--- src/rtl/div_unit_if.sv ---
// ============================================================================
// Module      : div_unit_if
// Description : Operand/result bundle between the issue/EX stage and div_unit.
// Revision    : 1.0 - initial release
// ============================================================================
`default_nettype none

interface div_unit_if #(
    parameter int WIDTH = 32
);
    logic             start;
    logic             is_signed;
    logic [WIDTH-1:0] a;
    logic [WIDTH-1:0] b;
    logic             cancel;
    logic             busy;
    logic             done;
    logic [WIDTH-1:0] quotient;
    logic [WIDTH-1:0] remainder;

    modport master (
        output start, is_signed, a, b, cancel,
        input  busy, done, quotient, remainder
    );

    modport slave (
        input  start, is_signed, a, b, cancel,
        output busy, done, quotient, remainder
    );
endinterface

`default_nettype wire

--- src/rtl/div_unit.sv ---
// ============================================================================
// Module      : div_unit
// Description : Multi-cycle radix-2 restoring divider for MIPS DIV/DIVU
//               (LO <= quotient, HI <= remainder). Define DIV_ZERO_FAST_EN to
//               let a zero divisor bypass the iteration phase.
// Revision    : 1.0 - initial release
// ============================================================================
`default_nettype none

module div_unit #(
    parameter int WIDTH = 32,
    parameter int CNT_W = 6
) (
    input  logic       clk,
    input  logic       resetn,
    div_unit_if.slave  bus
);

    typedef enum logic [1:0] {
        S_IDLE = 2'd0,
        S_CALC = 2'd1,
        S_FIX  = 2'd2,
        S_DONE = 2'd3
    } state_t;

    state_t           r_state;
    state_t           w_state_nxt;
    logic [CNT_W-1:0] r_cnt;
    logic [WIDTH-1:0] r_rem;
    logic [WIDTH-1:0] r_dvd;
    logic [WIDTH-1:0] r_dvs;
    logic [WIDTH-1:0] r_a_raw;
    logic             r_neg_q;
    logic             r_neg_r;
    logic             r_div0;
    logic [WIDTH-1:0] r_quot;
    logic [WIDTH-1:0] r_remo;

    logic             w_accept;
    logic             w_last;
    logic [WIDTH-1:0] w_a_mag;
    logic [WIDTH-1:0] w_b_mag;
    logic [WIDTH:0]   w_shift;
    logic [WIDTH:0]   w_trial;

    assign w_accept = bus.start && !bus.cancel &&
                      ((r_state == S_IDLE) || (r_state == S_DONE));
    assign w_last   = (r_cnt == CNT_W'(WIDTH - 1));

    assign w_a_mag = (bus.is_signed && bus.a[WIDTH-1]) ? (~bus.a) + WIDTH'(1) : bus.a;
    assign w_b_mag = (bus.is_signed && bus.b[WIDTH-1]) ? (~bus.b) + WIDTH'(1) : bus.b;

    // One restoring step: bring in the next dividend bit, then try subtracting.
    assign w_shift = {r_rem, r_dvd[WIDTH-1]};
    assign w_trial = w_shift - {1'b0, r_dvs};

    always_ff @(posedge clk or negedge resetn) begin
        if (!resetn) begin
            r_state <= S_IDLE;
        end else begin
            r_state <= w_state_nxt;
        end
    end

    always_comb begin
        w_state_nxt = r_state;
        if (bus.cancel) begin
            w_state_nxt = S_IDLE;
        end else begin
            case (r_state)
                S_IDLE, S_DONE: begin
                    if (w_accept) begin
`ifdef DIV_ZERO_FAST_EN
                        w_state_nxt = (bus.b == '0) ? S_FIX : S_CALC;
`else
                        w_state_nxt = S_CALC;
`endif
                    end else begin
                        w_state_nxt = S_IDLE;
                    end
                end
                S_CALC:  w_state_nxt = w_last ? S_FIX : S_CALC;
                S_FIX:   w_state_nxt = S_DONE;
                default: w_state_nxt = S_IDLE;
            endcase
        end
    end

    always_ff @(posedge clk or negedge resetn) begin
        if (!resetn) begin
            r_cnt   <= '0;
            r_rem   <= '0;
            r_dvd   <= '0;
            r_dvs   <= '0;
            r_a_raw <= '0;
            r_neg_q <= 1'b0;
            r_neg_r <= 1'b0;
            r_div0  <= 1'b0;
            r_quot  <= '0;
            r_remo  <= '0;
        end else begin
            if (w_accept) begin
                r_neg_q <= bus.is_signed && (bus.a[WIDTH-1] ^ bus.b[WIDTH-1]);
                r_neg_r <= bus.is_signed && bus.a[WIDTH-1];
                r_div0  <= (bus.b == '0);
                r_a_raw <= bus.a;
                r_dvd   <= w_a_mag;
                r_dvs   <= w_b_mag;
                r_rem   <= '0;
                r_cnt   <= '0;
            end else if (r_state == S_CALC && !bus.cancel) begin
                if (!w_trial[WIDTH]) begin
                    r_rem <= w_trial[WIDTH-1:0];
                    r_dvd <= {r_dvd[WIDTH-2:0], 1'b1};
                end else begin
                    r_rem <= w_shift[WIDTH-1:0];
                    r_dvd <= {r_dvd[WIDTH-2:0], 1'b0};
                end
                r_cnt <= r_cnt + CNT_W'(1);
            end

            // Result registers change only here, so a flush leaves the last result intact.
            if (r_state == S_FIX && !bus.cancel) begin
                if (r_div0) begin
                    r_quot <= '1;
                    r_remo <= r_a_raw;
                end else begin
                    r_quot <= r_neg_q ? (~r_dvd) + WIDTH'(1) : r_dvd;
                    r_remo <= r_neg_r ? (~r_rem) + WIDTH'(1) : r_rem;
                end
            end
        end
    end

    assign bus.busy      = (r_state == S_CALC) || (r_state == S_FIX);
    assign bus.done      = (r_state == S_DONE);
    assign bus.quotient  = r_quot;
    assign bus.remainder = r_remo;

endmodule

`default_nettype wire

--- src/flat_wrapper.sv ---
// flat-port wrapper written by rule: the top's interface ports become plain ports
module div_unit_flat 
#(
    parameter int WIDTH = 32,
    parameter int CNT_W = 6
)
  (clk, resetn, bus_start, bus_is_signed, bus_a, bus_b, bus_cancel, bus_busy, bus_done, bus_quotient, bus_remainder);
  div_unit_if #(.WIDTH(WIDTH)) bus_i ();
  input  logic clk;
  input  logic resetn;
  input wire logic [$bits(bus_i.start)-1:0] bus_start;
  input wire logic [$bits(bus_i.is_signed)-1:0] bus_is_signed;
  input wire logic [$bits(bus_i.a)-1:0] bus_a;
  input wire logic [$bits(bus_i.b)-1:0] bus_b;
  input wire logic [$bits(bus_i.cancel)-1:0] bus_cancel;
  output wire logic [$bits(bus_i.busy)-1:0] bus_busy;
  output wire logic [$bits(bus_i.done)-1:0] bus_done;
  output wire logic [$bits(bus_i.quotient)-1:0] bus_quotient;
  output wire logic [$bits(bus_i.remainder)-1:0] bus_remainder;
  assign bus_i.start = bus_start;
  assign bus_i.is_signed = bus_is_signed;
  assign bus_i.a = bus_a;
  assign bus_i.b = bus_b;
  assign bus_i.cancel = bus_cancel;
  assign bus_busy = bus_i.busy;
  assign bus_done = bus_i.done;
  assign bus_quotient = bus_i.quotient;
  assign bus_remainder = bus_i.remainder;
  div_unit #(.WIDTH(WIDTH), .CNT_W(CNT_W)) u_core (.clk(clk), .resetn(resetn), .bus(bus_i));
endmodule
--- config.mk ---
export PLATFORM = ihp-sg13g2
export DESIGN_NAME = div_unit_flat
export DESIGN_NICKNAME = d
export VERILOG_FILES = /design/src/rtl/div_unit_if.sv /design/src/rtl/div_unit.sv /design/src/flat_wrapper.sv
export SDC_FILE = /design/constraint.sdc
export NUM_CORES = 1
export LEC_CHECK = 0
export BUFFER_PORTS_ARGS = -buffer_cell sg13g2_buf_2
export CAP_MARGIN = 20
export CORE_ASPECT_RATIO = 1.1
export CORE_MARGIN = 20
export CORE_UTILIZATION = 45
export CTS_CLUSTER_DIAMETER = 60
export DETAILED_ROUTE_END_ITERATION = 16
export SYNTH_ARGS = -nofsm -noshare
export SYNTH_HDL_FRONTEND = slang
export SYNTH_SLANG_ARGS = --single-unit
--- constraint.sdc ---
create_clock -name clk -period 2.98 [get_ports clk]
set_input_delay 0.894 -clock clk [delete_from_list [all_inputs] [get_ports clk]]
set_output_delay 0.894 -clock clk [all_outputs]
set_load 0.05 [all_outputs]
# After elaboration in Yosys (flattened, before gate mapping)
# Index checks and enable logic that the tools add are counted.
dict set report totals {
  ff_bits 203
  latch_bits 0
  ramBits 0
  rom_bits 0
  inputBits 69
  out_inout_bits 66
  memories 0
}
dict set report classes {
  add_sub_neg 6
  n_mul 0
  div_mod_pow 0
  n_lt_le_gt_ge 0
  eq_ne 4
  shift 0
  n_mux 18
  bitwise_logic 5
  n_reduce_logical 14
}
# operator count
set ops {}
lappend ops {{32-bit two-way mux} 11}
lappend ops {{32-bit by 1-bit adder with 32-bit output (second input constant)} 4}
lappend ops {{32-bit inverter} 4}
lappend ops {{33-bit by 32-bit subtractor with 33-bit output} 1}
lappend ops {{32-bit zero test} 1}
lappend ops {{6-bit two-way mux} 2}
lappend ops {{1-bit logical AND} 7}
lappend ops {{6-bit by 1-bit adder with 6-bit output (second input constant)} 1}
lappend ops {{6-bit by 5-bit == test with 1-bit output (second input constant)} 1}
lappend ops {{2-bit case mux with 3 select lines} 1}
lappend ops {{2-bit == test (second input constant)} 2}
lappend ops {{2-bit two-way mux} 2}
lappend ops {{2-bit by 1-bit == test with 1-bit output (second input constant)} 1}
lappend ops {{2-bit zero test} 1}
lappend ops {{1-bit logical OR} 2}
lappend ops {{1-bit two-way mux} 2}
lappend ops {{2-bit nonzero test} 1}
lappend ops {{2-bit OR reduction} 1}
lappend ops {{1-bit zero test} 1}
lappend ops {{1-bit bitwise XOR} 1}

# Depth between registers and ports, before layout
# Gate-level depths: netlist of run 1.
dict set report logic_depth {
  word_depth 6
  depth_mapped 17
}

# Least setup slack after synthesis of run 1
# No wires, ideal clock.
dict set report synth_path {
  kind {input to register}
  startpoint {in bus_b[1]}
  endpoint {reg u_core.r_div0}
  setup_time_ns 0.117
  t_arrival_ns 2.684
  required_ns 2.863
  slack_ns 0.178
  cell_stages 14
  n_path_buf 2
  cell_sequence {nor4_2 -> nand3_1 -> nor4_2 -> nand3_1 -> nor3_1 -> nand3b_1 -> or2_1 -> buf_1 -> or3_1 -> or3_1 -> buf_1 -> or3_1 -> nor3_1 -> a21o_1}
}
dict set report synth_via {
  elab_chain_cells 1
}
# item line_no
set synth_lines {}
lappend synth_lines {{start, declared} flat_wrapper.sv:14} ;# input wire logic [$bits(bus_i.b)-1:0] bus_b;
lappend synth_lines {{32-bit zero test} div_unit.sv:105} ;# r_div0 <= (bus.b == '0);
lappend synth_lines {{end signal, assigned} div_unit.sv:105}
lappend synth_lines {{end, declared} div_unit.sv:35} ;# logic r_div0;
# Every way passes these cells.
# A chain may end at the register's enable or synchronous reset.

# Final worst setup path of run 1
dict set report layout_path {
  startpoint {in bus_a[0]}
  endpoint {reg u_core.r_dvd[31]}
}
dict set report layout_via {
  elab_chain_cells 4
}
# item line_no
set layout_lines {}
lappend layout_lines {{start, declared} flat_wrapper.sv:13} ;# input wire logic [$bits(bus_i.a)-1:0] bus_a;
lappend layout_lines {{32-bit inverter} div_unit.sv:50} ;# assign w_a_mag = (bus.is_signed && bus.a[WIDTH-1]) ? (~bus.a) + WIDTH'(1) : bus.a;
lappend layout_lines {{32-bit by 1-bit adder with 32-bit output} div_unit.sv:50}
lappend layout_lines {{32-bit two-way mux} div_unit.sv:50}
lappend layout_lines {{32-bit two-way mux} div_unit.sv:102} ;# if (w_accept) begin
lappend layout_lines {{end signal, assigned} div_unit.sv:107} ;# r_dvd <= w_a_mag;
lappend layout_lines {{end signal, assigned} div_unit.sv:114} ;# r_dvd <= {r_dvd[WIDTH-2:0], 1'b1};
lappend layout_lines {{end signal, assigned} div_unit.sv:117} ;# r_dvd <= {r_dvd[WIDTH-2:0], 1'b0};
lappend layout_lines {{end, declared} div_unit.sv:30} ;# logic [WIDTH-1:0] r_dvd;
# Every way passes these cells.

==> results of run 1 <==
## metal layers
metal | vias to the layer above | GRT usage | share of wire | routed length [µm]
Metal5 | - | 0 | 0 | 0
Metal4 | 0 | 0.00133 | 0.028 | 1380
Metal3 | 211 | 0.143 | 0.45 | 21900
Metal2 | 5088 | 0.214 | 0.52 | 25600
Metal1 | 5908 | - | - | -
## cell type report
cell class | instances | area share
Multi-Input combinational cell | 1168 | 0.450
Sequential cell | 203 | 0.371
Timing Repair Buffer | 309 | 0.0940
Clock buffer | 44 | 0.0656
Inverter | 81 | 0.0165
Clock inverter | 9 | 0.00237
## per-stage QoR
stage / power [mW] / cells
floorplan: 6.86 / 1587
global placement: 7.52 / 1761
detailed placement: 7.57 / 1761
CTS: 10.4 / 1814
global route: 10.8 / 1814
finish: 10.4 / 1814
## logic make-up (layout without fill, tap and decap cells)
| logic type | after synthesis | after routing |
|---|---|---|
| compound gates | 377 | 377 |
| xor+xnor | 188 | 188 |
| buf+inv | 216 | 443 |
| flops | 203 | 203 |
| mux | 54 | 54 |
| simple gates | 549 | 549 |
## report_power, final
group / internal [mW] / switching (mW) / total (mW)
registers: 4.30 / 0.389 / 4.69
logic: 1.27 / 1.61 / 2.88
clock network: 1.89 / 0.895 / 2.78
## worst max-delay path: cells and delay by family
| family | cells | cell delay [ns] |
|---|---|---|
| buffers and inverters | 1 | 0.09 |
| AOI/OAI and AO/OA | 1 | 0.05 |
| and+or+nand+nor | 11 | 1.88 |
## worst min path at each step
stage	end	from	slack (ns)	depth (start not counted)
after detailed placement	u_core.bus.remainder[2]	u_core.bus.remainder[2]	0.28	2
after CTS	u_core.bus.remainder[27]	u_core.bus.remainder[27]	0.29	2
after floorplan	u_core.r_a_raw[11]	u_core.r_a_raw[11]	0.26	2
after global routing	u_core.bus.remainder[2]	u_core.bus.remainder[2]	0.30	2
final	u_core.bus.remainder[3]	u_core.bus.remainder[3]	0.28	2
after global placement	u_core.bus.remainder[1]	u_core.bus.remainder[1]	0.27	2
## flip-flops by register name, indices dropped and copies added (netlist names), 2 cells and up
| signal | count |
|---|---|
| u_core.bus.remainder | 32 |
| u_core.bus.quotient | 32 |
| u_core.r_rem | 32 |
| u_core.r_dvs | 32 |
| u_core.r_state | 2 |
| u_core.r_a_raw | 32 |
| u_core.r_cnt | 6 |
| u_core.r_dvd | 32 |
## synth_stat cells (all sizes together)
cell,number
a21oi,99
or4,9
nand2,172
nor4,20
nor2,110
nor2b,40
xor2,91
and4,1
a221oi,13
or3,8
or2,24
o21ai,217
nor3,31
a22oi,37
inv,81
a21o,11
mux2,54
and3,10
nand3,23
dfrbpq,203
nand2b,61
buf,135
nand4,13
nand3b,12
and2,15
xnor2,97
==> impl_metrics.tcl, run 1 <==
set metrics [dict create \
    status "complete, no violations" \
    hp-class "reg -> reg" \
    timing.fmax_mhz 364 \
    core_area_um2 51000 \
    htreeDepth 3 \
    synth_cell_types 29 \
    synth_mux_area_frac 0.0417 \
    cts_resized 0 \
    layout_min_cycle_time_ns 2.75 \
    tightest_slew_ns 0.482 \
    rrSetupSlack_ns 0.44 \
    synth-xor-area-share 0.116 \
    grt_use_total 0.0878 \
    relSlewSlack 0.808 \
    drt-vias-per-instance 6.18 \
    multiInputGateArea_um2 12100 \
    cts_setup_buffers 0 \
    synth_simple_gate_area_frac 0.202 \
    dpl_cell_area_um2 25000 \
    cts_tree "built" \
    synth_warnings 1 \
    cts.reportedPaths.clkPinSlew_ns 0.02 \
    slew_violations 0 \
    cts_buffer_depth 3 \
    timing.rr.end "u_core.bus.quotient[31]" \
    cts.sinks 203 \
    synth_area_leaders "dfrbpq_1 (42%), o21ai_1 (8.4%), xnor2_1 (6.0%)" \
    taps 0 \
    synth_top_area_share 0.423 \
    num-fill-cells 2915 \
    drtIter0Drc 503 \
    synth_seq_cells 203 \
    cts-buffers-inserted 38 \
    grt_pass1_vias 11200 \
    cpPeakStageDelay_ns 0.32 \
    crit_required_ns 3.15 \
    fanout_violations 0 \
    ff2ff_path_depth 12 \
    cts-root-buf "buf_8" \
    slowest_stage "nand4_1" \
    ir_drop_uv 8370 \
    diodes 0 \
    grt_start_max_net_pins 9 \
    worst-setup-path-type "in -> reg" \
    synth_compound_area_frac 0.153 \
    mostFrequentLayoutCells "o21ai_1 (217), dfrbpq_1 (203), nand2_1 (172), buf_1 (164), buf_2 (143)" \
    synth.avg_cell_area_um2 14.8 \
    synth_area_leader_cell "dfrbpq_1" \
    setup_viol 0 \
    layout-drive-gt1-share 0.110 \
    rsz0062_at_grt "false" \
    fin_hold_ws_ns 0.284 \
    syn_to_final_growth_pct 14.0 \
    syn_area_um2 23500 \
    overflow 0 \
    finalHoldViolations 0 \
    synth_comb_area_leader "simple AND/OR/NAND/NOR gates" \
    path_cells "buf_2, nor4_1, nand4_1, nor4_2, nand4_1, nor4_1, nand2b_1, nor2_1, nand2b_1, nor4_1, nand2b_1, nand3_1, o21ai_1" \
    start_util 0.461 \
    place.gp.congestion 0.517 \
    powerDensity_nw_per_um2 387 \
    place_hpwl_um 39500 \
    startpoint "bus_a[0]" \
    via_count 11200 \
    finish.utilization 0.525 \
    setup.worst_path.start_class "primary input" \
    maxCapViolations 0 \
    nets 1870 \
    postCtsHoldBufs 0 \
    ys_seq_area_frac 0.423 \
    dpl_worst_slack_ns -0.0401 \
    port_buffers 134 \
    clk_latency_ns 0.30 \
    rr_startpoint "u_core.r_dvd[3]" \
    crit_fanout 5 \
    synth.net_count 1656 \
    clock_skew_ns 0.0141 \
    postRouteAntennaNets 0 \
    setup_ws_ns 0.230 \
    final-seq-area_um2 9940 \
    final_common_cell "o21ai_1" \
    design_area_um2 26800 \
    grt_antenna_before_repair 0 \
    die_w_um 258 \
    syn_inst 1587 \
    die_area_um2 72100 \
    p_leak_nw 1660 \
    totalWireLength_um 48900 \
    io_pins 135 \
    end_kind "flop" \
    post_drt_wl_per_cell_um 26.9 \
    arrival_ns 2.92 \
    first_pass_iters 5 \
    fin_crit_sh 0.923 \
    setup_tns_ns 0 \
    grt_pass1_wl_um 74800 \
    post-route-drc-count 0 \
    row_count 62 \
    endpoint "u_core.r_dvd[31]" \
    die_h_um 280 \
]
Power figures use the tool's default switching activity.
==> run 2, diff against run 1 <==
--- a/config.mk
+++ b/config.mk
@@ -12,5 +12,7 @@
 export CORE_UTILIZATION = 45
 export CTS_CLUSTER_DIAMETER = 60
+export CTS_CLUSTER_SIZE = 6
 export DETAILED_ROUTE_END_ITERATION = 16
+export MAX_ROUTING_LAYER = Metal4
 export SYNTH_ARGS = -nofsm -noshare
 export SYNTH_HDL_FRONTEND = slang
==> constraint.sdc (replaced) <==
create_clock -name clk -period 2.98 [get_ports clk]
set_input_delay 0.894 -clock clk [delete_from_list [all_inputs] [get_ports clk]]
set_output_delay 0.894 -clock clk [all_outputs]
set_load 0.01 [all_outputs]
==> run 2 against run 1 <==
- flip-flop and latch count did not move
- power grew 2.2%
- count of clock-buffer cells in the layout up 5
- combinational power down 3%
- register-to-register slack gained 0.03 ns
- sequential share of layout area down 0.35 points
- fmax decreased by 0.22%
- critical endpoint unchanged
- largest cell class unchanged
- largest power group unchanged
==> impl_metrics.tcl, run 2 (synthesis gave the netlist of run 1 again) <==
set metrics [dict create \
    rsz0062_at_grt "false" \
    totalWireLength_um 49100 \
    clock_skew_ns 0.0121 \
    syn_to_final_growth_pct 15.1 \
    layoutNonFillerInstCount 1817 \
    worst-setup-path-type "in -> reg" \
    num-fill-cells 2886 \
    postCtsHoldBufs 0 \
    fin_crit_sh 0.925 \
    arrival_ns 2.93 \
    cts_tree "built" \
    cts.reportedPaths.clkPinSlew_ns 0.02 \
    die_area_um2 72100 \
    ff2ff_path_depth 12 \
    crit_required_ns 3.15 \
    fin_hold_ws_ns 0.281 \
    die_w_um 258 \
    maxCapViolations 0 \
    grt_use_total 0.123 \
    tightest_slew_ns 0.498 \
    port_buffers 134 \
    core_area_um2 51000 \
    cts-buffers-inserted 45 \
    ir_drop_uv 7700 \
    layout_min_cycle_time_ns 2.76 \
    clk_latency_ns 0.31 \
    io_pins 135 \
    min_path_cells 2 \
    slowest_stage "nand4_1" \
    taps 0 \
    die_h_um 280 \
    status "complete, no violations" \
    place_hpwl_um 39500 \
    cts_buffer_depth 3 \
    overflow 0 \
    cpPeakStageDelay_ns 0.31 \
    grt.busiest_layer "Metal2" \
    post-route-drc-count 0 \
    row_count 62 \
    mostFrequentLayoutCells "o21ai_1 (217), dfrbpq_1 (203), nand2_1 (172), buf_1 (164), buf_2 (143)" \
    powerDensity_nw_per_um2 391 \
    first_pass_iters 5 \
    crit_fanout 5 \
    place.gp.congestion 0.640 \
    post_drt_wl_per_cell_um 27.0 \
    grt_pass1_wl_um 75700 \
    path_cells "buf_2, nor4_1, nand4_1, nor4_2, nand4_1, nor4_1, nand2b_1, nor2_1, nand2b_1, nor4_1, nand2b_1, nand3_1, o21ai_1" \
    nets 1877 \
    grt_pass1_vias 11400 \
    final_common_cell "o21ai_1" \
    diodes 0 \
    cts.sinks 203 \
    end_kind "flop" \
    drt-vias-per-instance 6.18 \
    via_count 11200 \
    start_util 0.461 \
    drtIter0Drc 559 \
    layout-drive-gt1-share 0.112 \
    p_leak_nw 1660 \
    htreeDepth 3 \
    finalHoldViolations 0 \
    timing.fmax_mhz 363 \
    grtUsagemetal3 0.141 \
    dp_cells 1761 \
    finish.utilization 0.530 \
    fanout_violations 0 \
    postRouteAntennaNets 0 \
    grt_antenna_before_repair 0 \
    relSlewSlack 0.801 \
    grt_start_max_net_pins 9 \
    grtUsagemetal2 0.220 \
    cts_setup_buffers 0 \
    setup_viol 0 \
    slew_violations 0 \
    cts_resized 0 \
    use_metal4 0.00224 \
    hp-class "reg -> reg" \
    cts-root-buf "buf_8" \
    setup.worst_path.start_class "primary input" \
]
-- run 2: changes by cell type in the layout (fill, tap and decap cells not counted) --
cell | previous run | this run
inv_2 | 5 | 3
buf_16 | 33 | 40
buf_8 | 11 | 9
-- run 2: per-stage QoR --
| stage | setup TNS [ns] | setup slack (ns) | instance area (µm²) | power [mW] |
|---|---|---|---|---|
| CTS | 0 | 0.282 | 27000 | 10.6 |
| detailed placement | -0.0662 | -0.0401 | 25000 | 7.48 |
| finish | 0 | 0.224 | 27000 | 10.6 |
| floorplan | 0 | 0.178 | 23500 | 6.76 |
| global route | 0 | 0.0396 | 27000 | 11.1 |
| global placement | 0 | 0.0523 | 25000 | 7.43 |
-- run 2: per-layer routing --
metal	routed length [µm]	vias up	part of all wire
Metal5	0	-	0
Metal1	-	5920	-
Metal4	1910	0	0.039
Metal3	21800	265	0.44
Metal2	25300	5039	0.52
-- run 2: critical path, delay by kind of cell --
kind / cells / cell delay, ns
compound gates: 1 / 0.05
buf+inv: 1 / 0.08
simple gates: 11 / 1.91
-- run 2: report_power, final --
part	internal [mW]	total [mW]	switching (mW)
registers	4.30	4.69	0.386
clock network	2.17	3.11	0.938
logic	1.27	2.78	1.51
-- run 2: layout make-up --
class / count / area [µm²] / share of cell area
multi-input cells: 1168 / 12100 / 0.446
inverters: 81 / 441 / 0.0163
clock inverters: 7 / 49.0 / 0.00181
clock buffers: 49 / 2030 / 0.0750
flip-flops and latches: 203 / 9940 / 0.368
repair buffers: 309 / 2520 / 0.0931
-- run 2: path summary, 6_finish.rpt --
path	startpoint	end	slack [ns]
worst max-delay path	bus_a[0]	u_core.r_dvd[31]	0.22
worst min-delay path	u_core.bus.remainder[1]	u_core.bus.remainder[1]	0.28
worst max register to register	u_core.r_dvd[2]	u_core.bus.quotient[31]	0.47
max in group asynchronous	resetn	u_core.r_dvs[8]	1.32
min in group asynchronous	resetn	u_core.r_dvd[20]	1.04
worst min register to register	u_core.bus.remainder[1]	u_core.bus.remainder[1]	0.28
==> run 3, diff against run 2 <==
==> constraint.sdc (replaced) <==
create_clock -name clk -period 2.98 [get_ports clk]
set_input_delay 0.298 -clock clk [delete_from_list [all_inputs] [get_ports clk]]
set_output_delay 0.298 -clock clk [all_outputs]
set_load 0.01 [all_outputs]
==> run 3 against run 2 <==
- sequential power is essentially flat
- core utilization shrank 0.25 points
- count of clock-buffer cells in the layout grew 1
- non-clock buffer count shrank 17
- hold slack lost 0.11 ns
- final cell count shrank 0.94%
- critical path depth shrank 1
- fmax grew 11%
- largest power group unchanged
==> impl_metrics.tcl, run 3 (synthesis gave the netlist of run 1 again) <==
set metrics [dict create \
    clock_skew_ns 0.00856 \
    worst-setup-path-type "reg -> reg" \
    crit_fanout 7 \
    path_cells "or4_1, nor4_2, nand4_1, nor4_2, nand3b_1, or3_1, or3_1, or3_1, or4_1, o21ai_1, xor2_1, a22oi_1" \
    ir_drop_uv 20400 \
    setup.worst_path.start_class "flop" \
    mostFrequentLayoutCells "o21ai_1 (217), dfrbpq_1 (203), nand2_1 (172), buf_1 (154), buf_2 (137)" \
    rsz0062_at_grt "false" \
    first_pass_iters 4 \
    setup_ws_ns 0.495 \
    core_area_um2 51000 \
    finalHoldViolations 0 \
    die_w_um 258 \
    powerDensity_nw_per_um2 395 \
    tightest_slew_ns 0.504 \
    grt_pass1_wl_um 74100 \
    dpl_worst_slack_ns 0.445 \
    hp-class "in -> reg" \
    cts.sinks 203 \
    postCtsHoldBufs 0 \
    cts_setup_buffers 0 \
    row_count 62 \
    slew_violations 0 \
    start_util 0.461 \
    post-route-drc-count 0 \
    via_count 11200 \
    taps 0 \
    syn_to_final_growth_pct 14.5 \
    layout_min_cycle_time_ns 2.49 \
    crit_path_frequent_cell "or3_1" \
    cts-root-buf "buf_8" \
    timing.fmax_mhz 402 \
    place_hpwl_um 38700 \
    cts.reportedPaths.clkPinSlew_ns 0.02 \
    end_kind "flop" \
    die_h_um 280 \
    diodes 0 \
    io_pins 135 \
    arrival_ns 2.67 \
    setup_tns_ns 0 \
    die_area_um2 72100 \
    overflow 0 \
    crit_required_ns 3.16 \
    cts-buffers-inserted 45 \
    finish.utilization 0.528 \
    relSlewSlack 0.799 \
    grt_use_total 0.120 \
    fin_crit_sh 0.834 \
    place.gp.congestion 0.619 \
    drt-vias-per-instance 6.22 \
    p_leak_nw 1670 \
    final_common_cell "o21ai_1" \
    grt_pass1_vias 11200 \
    grt_start_max_net_pins 9 \
    maxCapViolations 0 \
    cpPeakStageDelay_ns 0.27 \
    totalWireLength_um 48300 \
    htreeDepth 3 \
    slowest_stage "nand4_1" \
    clk_latency_ns 0.31 \
    postRouteAntennaNets 0 \
    post_drt_wl_per_cell_um 26.8 \
    fanout_violations 0 \
    grt_antenna_before_repair 0 \
    drtIter0Drc 504 \
    setup_viol 0 \
    cts_tree "built" \
    layout-drive-gt1-share 0.108 \
    num-fill-cells 2884 \
    status "complete, no violations" \
    cts_buffer_depth 3 \
    port_buffers 134 \
    cts_resized 0 \
    nets 1860 \
]
[run 3: cell types whose count changed in the layout (fill, tap and decap cells not counted)]
cell   change
buf_2      -6
buf_8      +1
buf_4      -1
inv_2      -2
buf_1     -10
inv_1      +1
[run 3: critical path: cells and delay by family (launching register included)]
kind | cells | cell delay [ns]
flops | 1 | 0.25
xor+xnor | 1 | 0.12
compound gates | 2 | 0.17
simple gates | 9 | 1.84
[run 3: where the power goes]
group | internal (mW) | switching, mW | total [mW]
Clock | 2.19 | 0.946 | 3.14
Sequential | 4.30 | 0.385 | 4.68
Combinational | 1.27 | 1.52 | 2.80
Total | 7.77 | 2.85 | 10.6
[run 3: path summary, 6_finish.rpt]
path | from | slack, ns | cells past startpoint | endpoint
min reg2reg | u_core.bus.remainder[25] | 0.29 | 2 | u_core.bus.remainder[25]
max reg2reg | u_core.r_dvd[0] | 0.49 | 12 | u_core.bus.quotient[31]
min in group asynchronous | resetn | 0.45 | 2 | u_core.r_dvs[12]
max in group asynchronous | resetn | 1.80 | 5 | u_core.bus.quotient[6]
min | bus_cancel | 0.17 | 2 | u_core.r_state[0]
max | u_core.r_dvd[0] | 0.49 | 12 | u_core.bus.quotient[31]
[run 3: metal layers]
| layer | up-vias | track usage | wire length (µm) |
|---|---|---|---|
| Metal3 | 215 | 0.138 | 21500 |
| Metal4 | 0 | 0.00290 | 1530 |
| Metal2 | 5092 | 0.214 | 25200 |
| Metal5 | - | - | 0 |
| Metal1 | 5886 | - | - |
[run 3: through the flow]
stage | area (µm²) | instances | total power, mW | hold slack [ns]
global route | 26900 | 1800 | 11.1 | 0.134
finish | 26900 | 1800 | 10.6 | 0.167
CTS | 26900 | 1800 | 10.6 | 0.135
floorplan | 23500 | 1587 | 6.76 | 0.263
detailed placement | 24800 | 1744 | 7.49 | 0.277
global placement | 24800 | 1744 | 7.43 | 0.275
[run 3: cell type report]
type                    instances  area (µm²)  area share
clock inverters                 6        39.9     0.00148
flip-flops and latches        203        9940       0.370
multi-input cells            1168       12100       0.448
repair buffers                292        2380      0.0883
inverters                      81         441      0.0164
clock buffers                  50        2050      0.0762
